--- src/rtl/afifo_pkg.sv ---
// Shared types and width helpers for the async-FIFO write-side arbiter.
package afifo_pkg;

  // Arbiter phases: pick a requester, then stream its burst.
  typedef enum logic {
    ARB   = 1'b0,
    BURST = 1'b1
  } arb_state_t;

  // Width of a requester index / round-robin pointer.
  function automatic int unsigned idx_w(input int unsigned nreq);
    return (nreq > 1) ? $clog2(nreq) : 1;
  endfunction

  // Width of the per-grant beat counter; holds the value MAXBURST itself.
  function automatic int unsigned cnt_w(input int unsigned maxburst);
    return $clog2(maxburst) + 1;
  endfunction

endpackage

--- src/rtl/rr_pick.sv ---
// Combinational round-robin pick: first requester strictly after the pointer.
module rr_pick
  import afifo_pkg::*;
#(
  parameter int unsigned NREQ = 4,
  localparam int unsigned IW  = idx_w(NREQ)
) (
  input  logic [NREQ-1:0] i_req,
  input  logic [IW-1:0]   i_ptr,
  output logic [NREQ-1:0] o_gnt_c,
  output logic [IW-1:0]   o_idx_c
);

  logic [IW-1:0] w_pos;
  logic          w_found;

  // Scan ptr+1 .. ptr+NREQ (mod NREQ); the pointer itself is checked last.
  always_comb begin
    o_gnt_c = '0;
    o_idx_c = '0;
    w_pos   = '0;
    w_found = 1'b0;
    for (int unsigned k = 1; k <= NREQ; k++) begin
      w_pos = IW'((32'(i_ptr) + k) % NREQ);
      if (!w_found && i_req[w_pos]) begin
        w_found        = 1'b1;
        o_gnt_c[w_pos] = 1'b1;
        o_idx_c        = w_pos;
      end
    end
  end

endmodule

--- src/rtl/afifo_wr_arb.sv ---
// Write-side burst arbiter in front of an async FIFO.
// Grants one requester at a time for up to MAXBURST beats, pushes each
// accepted beat one cycle later, and throttles on almost-full. Because both
// push and alFull are registered, the FIFO write logic needs at least three
// entries of headroom behind alFull.
module afifo_wr_arb
  import afifo_pkg::*;
#(
  parameter int unsigned NREQ     = 4,
  parameter int unsigned DW       = 64,
  parameter int unsigned MAXBURST = 8
) (
  input  logic               wclk,
  input  logic               rst_n,
  input  logic [NREQ-1:0]    req_valid,
  input  logic [NREQ*DW-1:0] req_data,
  input  logic [NREQ-1:0]    req_last,
  output logic [NREQ-1:0]    req_ready,
  input  logic               full,
  input  logic               alFull,
  output logic               push,
  output logic [DW-1:0]      data_in,
  output logic [NREQ-1:0]    gnt,
  output logic               overflow
);

  localparam int unsigned IW = idx_w(NREQ);
  localparam int unsigned CW = cnt_w(MAXBURST);

  arb_state_t       r_state;
  logic [NREQ-1:0]  r_gnt;
  logic [IW-1:0]    r_gidx;
  logic [IW-1:0]    r_rr_ptr;
  logic [CW-1:0]    r_beat_cnt;
  logic             r_push;
  logic [DW-1:0]    r_data;
  logic             r_ovf;

  logic [NREQ-1:0]  w_pick_gnt;
  logic [IW-1:0]    w_pick_idx;
  logic [NREQ-1:0]  w_ready;
  logic             w_accept;
  logic             w_beat_last;
  logic [DW-1:0]    w_beat_data;
  logic [CW-1:0]    w_cnt_nxt;
  logic             w_burst_end;

  rr_pick #(
    .NREQ (NREQ)
  ) u_rr_pick (
    .i_req   (req_valid),
    .i_ptr   (r_rr_ptr),
    .o_gnt_c (w_pick_gnt),
    .o_idx_c (w_pick_idx)
  );

  // Only the granted requester sees ready, and only while the FIFO has room.
  assign w_ready     = ((r_state == BURST) && !alFull) ? r_gnt : '0;
  assign w_accept    = |(req_valid & w_ready);
  assign w_beat_last = req_last[r_gidx];
  assign w_beat_data = req_data[32'(r_gidx) * DW +: DW];
  assign w_cnt_nxt   = r_beat_cnt + CW'(1);
  assign w_burst_end = w_beat_last || (w_cnt_nxt == CW'(MAXBURST));

  assign req_ready = w_ready;
  assign gnt       = r_gnt;
  assign push      = r_push;
  assign data_in   = r_data;
  assign overflow  = r_ovf;

  // Arbitration FSM, push/data pipeline stage and sticky overflow flag.
  always_ff @(posedge wclk) begin
    if (!rst_n) begin
      r_state    <= ARB;
      r_gnt      <= '0;
      r_gidx     <= '0;
      r_rr_ptr   <= IW'(NREQ - 1);
      r_beat_cnt <= '0;
      r_push     <= 1'b0;
      r_data     <= '0;
      r_ovf      <= 1'b0;
    end else begin
      r_push <= w_accept;
      if (w_accept) begin
        r_data <= w_beat_data;
      end
      if (r_push && full) begin
        r_ovf <= 1'b1;
      end
      case (r_state)
        ARB: begin
          if (|req_valid && !alFull) begin
            r_gnt      <= w_pick_gnt;
            r_gidx     <= w_pick_idx;
            r_beat_cnt <= '0;
            r_state    <= BURST;
          end else begin
            r_gnt <= '0;
          end
        end
        BURST: begin
          // Grant is held through stalls and valid gaps until the burst ends.
          if (w_accept) begin
            r_beat_cnt <= w_cnt_nxt;
            if (w_burst_end) begin
              r_state  <= ARB;
              r_gnt    <= '0;
              r_rr_ptr <= r_gidx;
            end
          end
        end
      endcase
    end
  end

endmodule

--- config.mk ---
export PLATFORM = ihp-sg13g2
export DESIGN_NAME = afifo_wr_arb
export DESIGN_NICKNAME = d
export VERILOG_FILES = /design/src/rtl/afifo_pkg.sv /design/src/rtl/rr_pick.sv /design/src/rtl/afifo_wr_arb.sv
export SDC_FILE = /design/constraint.sdc
export NUM_CORES = 1
export LEC_CHECK = 0
export BUFFER_PORTS_ARGS = -buffer_cell sg13g2_buf_4
export CAP_MARGIN = 10
export CORE_AREA = 18 18 134 251
export CTS_CLUSTER_DIAMETER = 200
export DETAILED_ROUTE_END_ITERATION = 10
export DIE_AREA = 0 0 152 269
export PLACE_DENSITY = 0.65
export SYNTH_ARGS = -nofsm -noshare
export SYNTH_HDL_FRONTEND = slang
export SYNTH_SLANG_ARGS = --single-unit
--- constraint.sdc ---
create_clock -name wclk -period 2.75 [get_ports wclk]
set_input_delay 0.4125 -clock wclk [delete_from_list [all_inputs] [get_ports wclk]]
set_output_delay 0.4125 -clock wclk [all_outputs]
set_load 0.02 [all_outputs]
==> results.yml, run 1 <==
status:
  outcome: "complete, but fails checks"
  failed_checks: "fanout limit"
die:
  fp.dieH_um: 269
  core_um2: 26700
  die_x_um: 152
  taps: 0
  initial_core_util: 0.362
  ios: 342
  die-area_um2: 40900
  rows: 61
synthesis:
  synthXorXnorAreaFrac: 0.00150
  netlist.area_leader.share: 0.400
  synth_comb_area_leader: "multiplexers"
  syn_area_per_cell_um2: 19.9
  ys_ff_latch: 79
  synthMuxAreaShare: 0.256
  synthTopCellsByArea: "dfrbpq_1 (40%), mux4_1 (26%), a21oi_1 (6.8%), nand2b_1 (6.6%), nand2_1 (5.0%)"
  ys_types: 33
  yosys.cell_count.top_type: "dfrbpq_1"
  synthTopCellsByCount: "dfrbpq_1 (79), a21oi_1 (72), nand2b_1 (70)"
  yosysWarnings: 1
  synthSimpleGateAreaFrac: 0.156
  synth_area_leader_cell: "dfrbpq_1"
  synth_compound_area_frac: 0.105
  ys_seq_area_frac: 0.400
  postSynthCellCount: 485
  ys.flop_type: "dfrbpq_1"
  syn-cell-area_um2: 9670
clock_network:
  clk_pin_slew_ns: 0.03
  ctsLongestPathBuffers: 2
  cts-resized-gates: 0
  cts_tree: "built"
  cts_buffers: 17
  post-cts-setup-buffer-count: 0
  insertion_delay_ns: 0.29
  cts_sinks: 79
  cts-htree-levels: 4
  ctsRootBufferMaster: "buf_8"
  postCtsHoldBufs: 0
worst_setup_path:
  path_buf_inv: 2
  max_stage_delay_ns: 0.37
  r2r_end: "data_in[62]"
  start_kind: "flop"
  timing.critical_path.fanout_max: 8
  worst_path_max_delay_cell: "buf_1"
  worstSetupEndpoint: "data_in[62]"
  reg2reg_slack_ns: 1.23
  critPathTopFamily: "buffers and inverters"
  crit_cells: 5
  critical_path_arrival_ns: 1.69
  crit_type: "flop to flop"
  cp.required_ns: 2.92
  startpoint: "r_gidx[0]"
  r2r_start: "r_gidx[0]"
  critPathCaptureType: "flop"
  reg2reg_depth: 5
  path_cells: "buf_2, buf_1, mux4_1, nand2_1, a21oi_2"
finish:
  layout.cell_area.non_filler_um2: 15700
  drive_above_1_share: 0.399
  nNetsFinal: 1207
  areaGrowthSynthToFinish_pct: 62.2
  antenna-diode-count: 0
timing:
  holdWs_ns: 0.288
  drv_fanout: 1
  report.final.slew_viol_count: 0
  finalSetupViolations: 0
  timing.fmax_ghz: 0.657
  min_period_ns: 1.52
  worstMarginPinSlew_ns: 0.397
  hold_viol_final: 0
  fin_ws_ns: 1.23
  post-route-period-util: 0.553
  rsz0062_at_grt: "false"
  slew_headroom: 0.842
  finalSetupTns_ns: 0
  fin_skew_ns: 0.00379
pwr:
  vdd_drop_max_v: 0.00236
  powerDensity_nw_per_um2: 215
  leakagePower_nw: 828
  power.total_mw: 3.38
grt:
  grt_usage: 0.101
  grt_overflow_total: 0
  antenna_found_initial: 0
  grt_pass1_wl_um: 44900
  grt_max_degree: 17
  grt_pass1_vias: 5457
route:
  routed_via_density: 5.46
  wire_per_inst_um: 32.7
  dr.first_iter.drc_count: 267
  drc: 0
  firstDrtPassIters: 4
  ant_nets: 0
  wl_um: 30700
  vias: 5120
job:
  cap_violations: 0
place:
  gp_congestion: 0.656
  placed_area_um2: 14900
  place_worst_setup_slack_ns: 0.938
  place_hpwl_um: 27300
  port_buffers: 341
worst_hold_path:
  holdCritPathClass: "flop to flop"
flip-flops by register name, indices dropped and copies added (netlist names):
signal and cells:
data_in 64, gnt 4, r_state 1, r_gidx 2, push 1, overflow 1
r_beat_cnt 4, r_rr_ptr 2
logic make-up after synthesis:
logic type             after synthesis
flip-flops                          79
multiplexers                        65
buffers and inverters               57
other                                1
AO/OA/AOI/OAI                      104
XOR/XNOR                             1
AND/OR/NAND/NOR                    178
area by class of cell:
type / count / area [µm²]
Inverter: 11 / 59.9
Timing Repair Buffer: 403 / 5410
Fill cell: 1390 / 11000
Clock buffer: 17 / 749
Multi-Input combinational cell: 348 / 5010
Tie cell: 79 / 573
Clock inverter: 1 / 5.44
Sequential cell: 79 / 3870
power breakdown:
part	switching [mW]	internal [mW]	total (mW)
clock network	0.373	0.870	1.24
logic	0.173	0.377	0.550
registers	0.0106	1.57	1.58
total	0.556	2.82	3.38
per-layer routing:
metal	up-vias	track usage	share of wire	routed length [µm]
Metal5	-	0	0	0
Metal4	0	0.000223	0.013	408
Metal3	72	0.148	0.42	13000
Metal2	2338	0.273	0.56	17300
Metal1	2710	-	-	-
placed cells by master (no fill, tap or decap), types with 7 or more instances in the layout:
| cell type | n |
|---|---|
| nand2_1 | 67 |
| nor2_1 | 15 |
| buf_16 | 16 |
| a21oi_1 | 72 |
| a21oi_2 | 10 |
| buf_1 | 59 |
| nor2b_1 | 7 |
| o21ai_1 | 17 |
| buf_4 | 341 |
| tiehi | 79 |
| nand2b_1 | 70 |
| inv_1 | 12 |
| mux4_1 | 65 |
| dfrbpq_1 | 79 |
worst min-delay path, stage by stage (launching register included):
cell      delay, ns
dfrbpq_1       0.18
a21oi_1        0.05
nor2_1         0.03
worst min-delay path by stage:
stage                         end  depth (start not counted)           from
floorplan           r_beat_cnt[3]                          2  r_beat_cnt[3]
global placement         overflow                          2       overflow
detailed placement       overflow                          2       overflow
CTS                     r_gidx[0]                          3          rst_n
global route                 push                          2          rst_n
finish                   overflow                          2       overflow
metrics by stage:
| step | cells | util |
|---|---|---|
| detailed placement | 920 | 0.559 |
| finish | 938 | 0.588 |
| global placement | 920 | 0.559 |
| global route | 938 | 0.588 |
| CTS | 938 | 0.588 |
| floorplan | 563 | - |
(Power assumes the default switching activity.)
==> run 2: changes to the inputs <==
ABC_AREA = 1   (was default)
CORE_AREA = 18 18 138 259   (was 18 18 134 251)
DIE_AREA = 0 0 156 277   (was 0 0 152 269)
PLACE_DENSITY = 0.64   (was 0.65)
clock period = 1.5 ns   (was 2.75 ns; I/O delays follow)
==> results.yml, run 2 <==
status:
  outcome: "complete, but fails checks"
  failed_checks: "fanout limit"
worst_setup_path:
  path_buf_inv: 2
  timing.critical_path.fanout_max: 7
  r2r_start: "r_rr_ptr[0]"
  start_kind: "flop"
  critical_path_arrival_ns: 1.56
  r2r_end: "r_gidx[0]"
  crit_path_frequent_cell: "nand2_2"
  path_cells: "buf_8, buf_1, nand2_1, nand2_2, nand2_1, nand2_2, nor2_2, nand2_2, nor2_2, nor4_1, nor2_1"
  critPathCaptureType: "flop"
  cp.required_ns: 1.67
  worst_path_max_delay_cell: "dfrbpq_1"
  reg2reg_slack_ns: 0.12
  reg2reg_depth: 11
  max_stage_delay_ns: 0.26
  crit_type: "flop to flop"
  critPathTopFamily: "simple AND/OR/NAND/NOR gates"
pwr:
  power.total_mw: 6.34
  powerDensity_nw_per_um2: 374
  vdd_drop_max_v: 0.0130
  leakagePower_nw: 838
route:
  wl_metal3_um: 15600
  wl_metal2_um: 16800
  ant_nets: 0
  routed_via_density: 5.20
  wire_per_inst_um: 26.5
  firstDrtPassIters: 5
  drc: 0
  dr.first_iter.drc_count: 345
  vias: 6485
  dr_wl_metal4_um: 750
  routed.top_layer: "Metal5"
  wl_um: 33100
timing:
  min_period_ns: 1.38
  hold_viol_final: 0
  rsz0062_at_grt: "false"
  report.final.slew_viol_count: 0
  worstMarginPinSlew_ns: 0.255
  drv_fanout: 1
  fin_skew_ns: 0.00594
  post-route-period-util: 0.922
  finalSetupTns_ns: 0
  timing.fmax_ghz: 0.723
  slew_headroom: 0.898
  finalSetupViolations: 0
  fin_ws_ns: 0.117
synthesis:
  yosysWarnings: 1
  synthTopCellsByCount: "a21oi_1 (202), o21ai_1 (112), inv_1 (82)"
  ys.flop_type: "dfrbpq_1"
  postSynthCellCount: 766
  ys_types: 26
  syn-cell-area_um2: 10400
  yosys.cell_count.top_type: "a21oi_1"
  ys_ff_latch: 79
  ys_seq_area_frac: 0.373
  synth_area_leader_cell: "dfrbpq_1"
  synthTopCellsByArea: "dfrbpq_1 (37%), a21oi_1 (18%), mux2_1 (11%), o21ai_1 (9.8%), nor2_1 (4.7%)"
  netlist.area_leader.share: 0.373
  syn_area_per_cell_um2: 13.5
finish:
  layout.cell_area.non_filler_um2: 17000
  drive_above_1_share: 0.331
  largest_register_ffs: 64
  nNetsFinal: 1517
  antenna-diode-count: 0
  areaGrowthSynthToFinish_pct: 63.6
  final_common_cell: "buf_4"
  layout_common_cells: "buf_4 (344), a21oi_1 (202), o21ai_1 (112)"
die:
  die_x_um: 156
  ios: 342
  initial_core_util: 0.365
  fp.dieH_um: 277
  taps: 0
  core_um2: 28500
  rows: 63
  die-area_um2: 43200
clock_network:
  postCtsHoldBufs: 0
  ctsRootBufferMaster: "buf_8"
  cts-htree-levels: 4
  clk_pin_slew_ns: 0.03
  cts_sinks: 79
  insertion_delay_ns: 0.30
  cts_buffers: 17
  ctsLongestPathBuffers: 2
  cts_tree: "built"
place:
  port_buffers: 341
  gp_congestion: 0.605
  placed_area_um2: 16200
  place_worst_setup_slack_ns: 0.0835
  place_hpwl_um: 29100
grt:
  grt_max_degree: 17
  grt_overflow_total: 0
  grt_pass1_vias: 6731
  antenna_found_initial: 0
  grt_pass1_wl_um: 48800
  grt_usage: 0.103
job:
  cap_violations: 0
worst_hold_path:
  holdCritPathClass: "primary input to flop"
  hold_path.startpoint: "rst_n"
  worstHoldEndpoint: "data_in[23]"
  whs_path_depth: 3
## run 2: cell types whose count changed in the layout (fill, tap and decap cells not counted), moves of 10 or more
cell	before	now
mux4_1	65	0
inv_1	12	83
nand2_2	0	11
o21ai_1	17	112
buf_2	3	17
a21oi_1	72	202
nand2b_1	70	5
nand2_1	67	33
mux2_1	0	64
buf_1	59	80
nor2_1	15	67
nand3_1	1	14
a21oi_2	10	0
## run 2: routing by layer
metal / up-vias / track usage
Metal1: 3541 / -
Metal2: 2829 / 0.251
Metal3: 113 / 0.166
Metal4: 2 / 0.00207
Metal5: - / 0
## run 2: area by class of cell
class	count	area (µm²)
Fill cell	1663	11500
Sequential cell	79	3870
Tie cell	79	573
Multi-Input combinational cell	536	5330
Clock inverter	1	5.44
Clock buffer	17	749
Timing Repair Buffer	450	5940
Inverter	86	501
## run 2: worst max-delay path by stage
stage / startpoint / to / slack, ns / cells past startpoint
2_1_floorplan: alFull / data_in[27] / 0.29 / 12
3_3_place_gp: r_rr_ptr[1] / gnt[0] / 0.17 / 9
3_5_place_dp: r_gidx[0] / data_in[2] / 0.08 / 7
4_1_cts: r_gidx[0] / data_in[2] / 0.06 / 7
5_1_grt: r_rr_ptr[0] / gnt[1] / 0.004 / 13
6_report: r_rr_ptr[0] / r_gidx[0] / 0.12 / 11
## run 2: metrics by stage
stage	instances	hold slack [ns]	util
floorplan	844	0.262	-
global placement	1229	0.284	0.569
detailed placement	1230	0.287	0.569
CTS	1248	0.0982	0.596
global route	1248	0.0925	0.596
finish	1248	0.116	0.596
## run 2: kinds of logic (layout without fill, tap and decap cells)
family                 count (synthesis)  in the layout  share of synthesized area
XOR/XNOR                               1              1                    0.00140
other                                  1             79                   0.000700
multiplexers                          64             64                      0.112
AND/OR/NAND/NOR                      156            156                      0.124
buffers and inverters                150            554                      0.114
flip-flops                            79             79                      0.373
AO/OA/AOI/OAI                        315            315                      0.276
## run 2: power by group
| part | switching, mW | internal (mW) | total (mW) |
|---|---|---|---|
| combinational | 0.498 | 0.644 | 1.14 |
| clock | 0.686 | 1.60 | 2.28 |
| sequential | 0.0199 | 2.89 | 2.91 |
| total | 1.20 | 5.13 | 6.34 |
## run 2: tightest hold or removal path, cell delays in order
cell and delay [ns]:
buf_4 0.08, o21ai_1 0.05, a21oi_1 0.03
## run 2: timing repair
item,in CTS,in global routing
setup endpoints to repair,0,9
gates resized for setup,0,4
setup buffers,0,0
==> run 3: changes to the inputs <==
clock period = 1.3 ns   (was 1.5 ns; I/O delays follow)
==> results.yml, run 3 (synthesis gave the netlist of run 2 again) <==
grt:
  antenna_found_initial: 0
  grt_max_degree: 17
  grt_pass1_wl_um: 48900
  grt_pass1_vias: 6893
  grt_overflow_total: 0
  grt_usage: 0.103
place:
  port_buffers: 341
  place_hpwl_um: 29000
  gp_congestion: 0.591
  placed_area_um2: 16500
  place_worst_setup_slack_ns: -0.0670
  placed_cells: 1256
worst_setup_path:
  critPathCaptureType: "flop"
  start_kind: "flop"
  timing.critical_path.fanout_max: 8
  cp.required_ns: 1.47
  critical_path_arrival_ns: 1.38
  crit_type: "flop to flop"
clock_network:
  clk_pin_slew_ns: 0.03
  ctsRootBufferMaster: "buf_8"
  ctsLongestPathBuffers: 2
  cts_buffers: 17
  cts-htree-levels: 4
  cts_sinks: 79
  insertion_delay_ns: 0.30
  cts_tree: "built"
  postCtsHoldBufs: 0
timing:
  timing.fmax_ghz: 0.828
  fin_ws_ns: 0.0925
  worstMarginPinSlew_ns: 0.190
  post-route-period-util: 0.929
  holdWs_ns: 0.0806
  hold_viol_final: 0
  finalSetupViolations: 0
  finalSetupTns_ns: 0
  report.final.slew_viol_count: 0
  min_period_ns: 1.21
  drv_fanout: 1
  slew_headroom: 0.924
  fin_skew_ns: 0.00490
pwr:
  powerDensity_nw_per_um2: 424
  clockPowerShare: 0.357
  p_switching_mw: 1.40
  leakagePower_nw: 836
  switching_share: 0.190
  vdd_drop_max_v: 0.00718
  p_int_mw: 5.97
  p_seq_frac: 0.457
  combPwrFrac: 0.186
  power.total_mw: 7.37
die:
  rows: 63
  initial_core_util: 0.365
  die_x_um: 156
  ios: 342
  die-area_um2: 43200
  core_um2: 28500
  fp.dieH_um: 277
  taps: 0
route:
  routed_via_density: 5.15
  wl_metal3_um: 15800
  dr.first_iter.drc_count: 295
  firstDrtPassIters: 4
  wire_per_inst_um: 26.1
  vias: 6599
  ant_nets: 0
  wl_metal2_um: 16800
  dr_wl_metal4_um: 820
  wl_um: 33400
  drc: 0
finish:
  largest_register_ffs: 64
  nFillCells: 1561
  utilization: 0.611
  antenna-diode-count: 0
  areaGrowthSynthToFinish_pct: 67.5
  layoutNonFillerInstCount: 1282
  drive_above_1_share: 0.347
  ff_latch_area_um2: 3880
  multi_input_area_um2: 5380
  nNetsFinal: 1551
  layout.cell_area.non_filler_um2: 17400
  layout_common_cells: "buf_4 (348), a21oi_1 (201), o21ai_1 (112)"
  final_common_cell: "buf_4"
status:
  failed_checks: "fanout limit"
  outcome: "complete, but fails checks"
worst_hold_path:
  holdCritPathClass: "primary input to flop"
job:
  cap_violations: 0
run 3: path summary, 6_finish.rpt:
check	startpoint	endpoint	slack, ns	cells after the start
min reg2reg	overflow	overflow	0.29	2
max reg2reg	r_rr_ptr[0]	gnt[3]	0.09	12
min	rst_n	data_in[0]	0.08	3
max	r_rr_ptr[0]	gnt[3]	0.09	12
run 3: critical path, stage by stage (launching register included):
cell and delay, ns:
dfrbpq_2 0.18, buf_8 0.09, buf_2 0.08, nand2_1 0.04
nand2_2 0.06, nand2_2 0.05, nand2_2 0.06, nor2_2 0.12
buf_2 0.12, nand4_1 0.09, nand3_1 0.07, nand2_1 0.05
a21oi_1 0.06
run 3: final cells by class:
cell class              count  area share
tie cells                  79      0.0330
multi-input cells         536       0.310
clock buffers              17      0.0431
flip-flops and latches     79       0.223
inverters                  86      0.0288
repair buffers            484       0.362
clock inverters             1    0.000313
run 3: timing repair:
| action | in CTS | in global routing |
|---|---|---|
| setup endpoints to repair | 3 | 18 |
| hold endpoints to repair | 0 | 0 |
| setup buffers | 0 | 8 |
| pin swaps | 0 | 8 |
| cloned | 0 | 0 |
| resized for setup | 2 | 19 |
run 3: power by group through the flow:
stage	clock [mW]	combinational (mW)	sequential, mW
after floorplan	0	0.620	3.40
after global placement	0	1.35	3.39
after detailed placement	0	1.36	3.39
after CTS	2.69	1.36	3.36
after global routing	2.78	1.50	3.36
final	2.63	1.37	3.36
run 3: routing by layer:
metal,GRT usage,vias to the layer above,part of all wire
Metal1,-,3617,-
Metal2,0.250,2885,0.50
Metal3,0.168,97,0.47
Metal4,0,0,0.025
Metal5,0,-,0
